**src/rtl/elevator_pkg.sv**
```systemverilog
// Default sizing constants shared by the elevator top level and its input stage.
// Both blocks size their per-floor vectors from ELEV_N.
package elevator_pkg;

    localparam int ELEV_N        = 10;
    localparam int ELEV_DEBOUNCE = 4;
    localparam int ELEV_DB_W     = 3;
    localparam int ELEV_STUCK    = 200;
    localparam int ELEV_ST_W     = 8;

endpackage

```
**src/rtl/button_debounce.sv**
```systemverilog
// One push-button channel: 2-flop synchroniser, counter debounce, rising-edge
// detect and a saturating held-too-long (stuck) detector.
module button_debounce
    import elevator_pkg::*;
#(
    parameter int DEBOUNCE = ELEV_DEBOUNCE,
    parameter int DB_W     = ELEV_DB_W,
    parameter int STUCK    = ELEV_STUCK,
    parameter int ST_W     = ELEV_ST_W
) (
    input  logic clk,
    input  logic rst_n,
    input  logic raw,
    output logic pulse,
    output logic stuck
);

    localparam logic [DB_W-1:0] DB_LAST = DB_W'(DEBOUNCE - 1);
    localparam logic [ST_W-1:0] ST_LIM  = ST_W'(STUCK);

    logic            m_r;
    logic            s_r;
    logic            st_r;
    logic            st_next_s;
    logic [DB_W-1:0] cnt_r;
    logic [DB_W-1:0] cnt_next_s;
    logic [ST_W-1:0] sc_r;
    logic [ST_W-1:0] sc_next_s;
    logic            stuck_r;
    logic            stuck_next_s;

    // Debounce: a new level is accepted only after DEBOUNCE consecutive disagreeing samples.
    always_comb begin
        st_next_s  = st_r;
        cnt_next_s = cnt_r;
        if (s_r == st_r) begin
            cnt_next_s = {DB_W{1'b0}};
        end else if (cnt_r == DB_LAST) begin
            st_next_s  = s_r;
            cnt_next_s = {DB_W{1'b0}};
        end else begin
            cnt_next_s = cnt_r + DB_W'(1);
        end
    end

    // Stuck counter saturates at STUCK; the flag holds until the stable level drops.
    always_comb begin
        sc_next_s    = sc_r;
        stuck_next_s = stuck_r;
        if (!st_r) begin
            sc_next_s    = {ST_W{1'b0}};
            stuck_next_s = 1'b0;
        end else if (sc_r != ST_LIM) begin
            sc_next_s = sc_r + ST_W'(1);
        end else begin
            stuck_next_s = 1'b1;
        end
    end

    // Channel state registers, including the synchroniser chain.
    always_ff @(posedge clk or negedge rst_n) begin
        if (!rst_n) begin
            m_r     <= 1'b0;
            s_r     <= 1'b0;
            st_r    <= 1'b0;
            cnt_r   <= {DB_W{1'b0}};
            sc_r    <= {ST_W{1'b0}};
            stuck_r <= 1'b0;
        end else begin
            m_r     <= raw;
            s_r     <= m_r;
            st_r    <= st_next_s;
            cnt_r   <= cnt_next_s;
            sc_r    <= sc_next_s;
            stuck_r <= stuck_next_s;
        end
    end

    // Rising edge of the stable level; the parent registers it after masking.
    assign pulse = st_next_s & ~st_r;
    assign stuck = stuck_r;

endmodule

```
**src/rtl/call_button_conditioner.sv**
```systemverilog
// Conditions raw hall and car call buttons into single-cycle press pulses,
// dropping presses for the floor where the car stands with its door open.
module call_button_conditioner
    import elevator_pkg::*;
#(
    parameter int n        = ELEV_N,
    parameter int DEBOUNCE = ELEV_DEBOUNCE,
    parameter int DB_W     = ELEV_DB_W,
    parameter int STUCK    = ELEV_STUCK,
    parameter int ST_W     = ELEV_ST_W
) (
    input  logic         clk,
    input  logic         rst_n,
    input  logic [n-1:0] raw_out,
    input  logic [n-1:0] raw_in,
    input  logic [n-1:0] current_floor,
    input  logic         open,
    output logic [n-1:0] button_out,
    output logic [n-1:0] button_in,
    output logic [n-1:0] stuck_out,
    output logic [n-1:0] stuck_in
);

    logic [n-1:0] pulse_out_s;
    logic [n-1:0] pulse_in_s;
    logic [n-1:0] supp_s;

    for (genvar k = 0; k < n; k++) begin : g_chan
        button_debounce #(
            .DEBOUNCE (DEBOUNCE),
            .DB_W     (DB_W),
            .STUCK    (STUCK),
            .ST_W     (ST_W)
        ) u_hall (
            .clk   (clk),
            .rst_n (rst_n),
            .raw   (raw_out[k]),
            .pulse (pulse_out_s[k]),
            .stuck (stuck_out[k])
        );

        button_debounce #(
            .DEBOUNCE (DEBOUNCE),
            .DB_W     (DB_W),
            .STUCK    (STUCK),
            .ST_W     (ST_W)
        ) u_car (
            .clk   (clk),
            .rst_n (rst_n),
            .raw   (raw_in[k]),
            .pulse (pulse_in_s[k]),
            .stuck (stuck_in[k])
        );
    end

    // A press at the open-door floor is already served, so it is discarded rather than held.
    assign supp_s = current_floor & {n{open}};

    // Registered, masked press pulses.
    always_ff @(posedge clk or negedge rst_n) begin
        if (!rst_n) begin
            button_out <= {n{1'b0}};
            button_in  <= {n{1'b0}};
        end else begin
            button_out <= pulse_out_s & ~supp_s;
            button_in  <= pulse_in_s & ~supp_s;
        end
    end

endmodule

```
**config.mk**
```make
export PLATFORM = asap7
export DESIGN_NAME = call_button_conditioner
export DESIGN_NICKNAME = d
export VERILOG_FILES = /design/src/rtl/elevator_pkg.sv /design/src/rtl/button_debounce.sv /design/src/rtl/call_button_conditioner.sv
export SDC_FILE = /design/constraint.sdc
export NUM_CORES = 1
export LEC_CHECK = 0
export BUFFER_PORTS_ARGS = -buffer_cell BUFx2_ASAP7_75t_R
export CORE_ASPECT_RATIO = 0.9
export CORE_MARGIN = 2.5
export CORE_UTILIZATION = 60
export CORNER = WC
export DETAILED_ROUTE_END_ITERATION = 7
export GPL_TIMING_DRIVEN = 0
export PLACE_DENSITY = 0.84
export SYNTH_ARGS = -nofsm -noshare
export SYNTH_HDL_FRONTEND = slang
export SYNTH_HIERARCHICAL = 1
export SYNTH_MINIMUM_KEEP_SIZE = 0
export SYNTH_SLANG_ARGS = --single-unit
```
**constraint.sdc**
```tcl
# times in ps, capacitances in fF
create_clock -name clk -period 414 [get_ports clk]
set_input_delay 20.7 -clock clk [delete_from_list [all_inputs] [get_ports clk]]
set_output_delay 20.7 -clock clk [all_outputs]
set_load 5 [all_outputs]
```
==> metrics.cfg <==
[drt]
routedWlPerCell_um=1.64
drtAntennaViolNets=0
route.m3.wl_um=1670
vias_per_cell=6.35
drt_iter0_markers=378
dr_total_vias=12500
drcViolationCount=0
dr.pass1.iters=4
dr_wl_m4_um=284
routedLengthm2_um=1170
totalWireLength_um=3230

[clocking]
htree_levels=2
numCtsBuffers=38
cts_hold_buf=157
cts_setup_buffers=0
ctsRootBufferMaster=BUFx4
path_clk_slew_ps=23
clk_latency_ps=140
cts_buffer_depth=3
cts_num_sinks=320
cts_tree=done

[power]
p_leak_nw=2480
irDropWorstVdd_v=0.00249
powerDensity_nw_per_um2=7870
total_power_mw=1.98

[outcome]
status=complete, no violations

[finish]
areaGrowthSynthToFinish_pct=21.7
final_area_um2=251
fin_nets=1856
num_antenna_cells=0
final_layout_size_suffix_gt1_share_pct=29.6

[setup_path]
worstSetupPathType=register to register
arrival_ps=484
end_kind=register
timing.critical_path.required_ps=519
path_max_fanout=6
cp-start-kind=register
rrSetupSlack_ps=35

[floorplanning]
start_util_pct=61.3
die_area_um2=555
chipWidth_um=24.6
io_pins=73
rows=64
core_um2=337
die-height_um=22.6

[sta]
drv_slew=0
finalCritPeriodShare_pct=91.6
setup_viol=0
relSlewSlack_pct=37.1
finalWorstSetupSlack_ps=34.8
finClkSkew_ps=10.2
max_freq_mhz=2640
hold_slack_ps=11.9
hold_violations=0
min_period_ps=379
setup_tns_ps=0
tightestPinTransition_ps=201
rsz0062_at_grt=false

[yosys]
yosysWarnings=52
synth_top_cell_area_share_pct=58.8
synth-seq-cells=320
syn_avg_cell_area_um2=0.165
synth_area_leaders=DFFASRHQNx1 (59%), AND3x1 (5.1%), NAND2x1 (5.1%)
syn_inst=1252
syn_area_um2=206
synth_seq_area_share_pct=58.8
synthDistinctLibCells=22
yosysTopAreaCell=DFFASRHQNx1

[placement]
dp_hpwl_um=2140
gp_congestion=0.538
place_ws_ps=43.4
io_buffers=71
place_area_um2=230

[grt]
overflow=0
grt_pass1_wl_um=5430
grtUsageTotal_pct=7.03
grt_pass1_vias=11700
grt_max_degree=70

[flow_run]
drv_cap=0

[min_path]
hold_path_class=primary input to register

-- critical path: stages (launching register included) --
cell and delay [ps]:
DFFASRHQNx1 122, OR4x1 89, OR4x1 76, XNOR2x1 25
AND2x4 31
-- layout make-up --
class | instances | area [µm²]
clock buffer | 63 | 9.49
inverter | 180 | 7.87
sequential | 320 | 121
fill | 1498 | 85.5
tie | 320 | 14.0
tap | 128 | 3.73
buffer | 21 | 1.72
multi-input combinational | 710 | 74.6
timing repair buffer | 232 | 18.6
-- metal layers --
layer,vias up,GRT usage (%)
M7,-,0
M6,0,0
M5,2,1.82
M4,98,1.77
M3,593,14.6
M2,7014,16.1
M1,4834,-
-- final timing paths --
| kind | startpoint | to | depth (start not counted) |
|---|---|---|---|
| worst min register to register | g_chan[5].u_car/m_r | g_chan[5].u_car/s_r | 1 |
| min in group asynchronous | rst_n | g_chan[4].u_car/cnt_r[0] | 6 |
| max in group asynchronous | rst_n | g_chan[5].u_hall/cnt_r[2] | 8 |
| worst max-delay path | g_chan[4].u_car/sc_r[0] | g_chan[4].u_car/sc_r[7] | 4 |
| worst min-delay path | raw_in[1] | g_chan[1].u_car/m_r | 6 |
| worst max register to register | g_chan[4].u_car/sc_r[0] | g_chan[4].u_car/sc_r[7] | 4 |
-- state kept, by name, summed over array words and instances (netlist names), 30 cells and up --
signal               flops
g_chan.u_car/sc_r       80
g_chan.u_hall/sc_r      80
g_chan.u_car/cnt_r      30
g_chan.u_hall/cnt_r     30
-- power by group --
part	leakage, nW	internal (mW)	switching (mW)	total [mW]
clock	173	0.333	0.236	0.569
sequential	657	0.701	0.171	0.872
combinational	1650	0.319	0.216	0.537
total	2480	1.35	0.623	1.98
-- cell usage in the layout (no fill, tap or decap), types with 46 or more instances in the layout --
master / instances
XOR2x2: 60
INVx1: 180
NAND2x1: 120
AND4x1: 60
BUFx8: 46
AND2x2: 60
DFFASRHQNx1: 320
AND3x1: 120
TIEHIx1: 320
BUFx2: 258
-- Yosys cell counts --
library cell and n:
AND2x2 60, AND2x4 40, AND3x1 120, AND4x1 60
AO21x1 20, AOI21x1 20, BUFx12f 1, BUFx2 20
DFFASRHQNx1 320, INVx1 180, NAND2x1 120, NAND2x2 10
NOR2x1 20, OA211x2 20, OA21x2 20, OAI21x1 20
OR2x2 20, OR3x1 40, OR4x1 40, TIEHIx1 21
XNOR2x1 20, XOR2x2 60
-- cells by family after synthesis --
family / count (synthesis) / share of synthesized area (%)
and+or+nand+nor: 530 / 24.6
DFF: 320 / 58.8
buffers and inverters: 201 / 4.65
AOI/OAI and AO/OA: 100 / 5.23
xor gates and xnor gates: 80 / 6.36
other: 21 / 0.445
-- metrics by stage --
stage,util (%),std cells
floorplan,-,1551
global placement,67.8,1750
detailed placement,68.4,1754
CTS,74.6,1974
global route,74.6,1974
finish,74.6,1974
No activity file was read; power rests on OpenSTA's default activity.
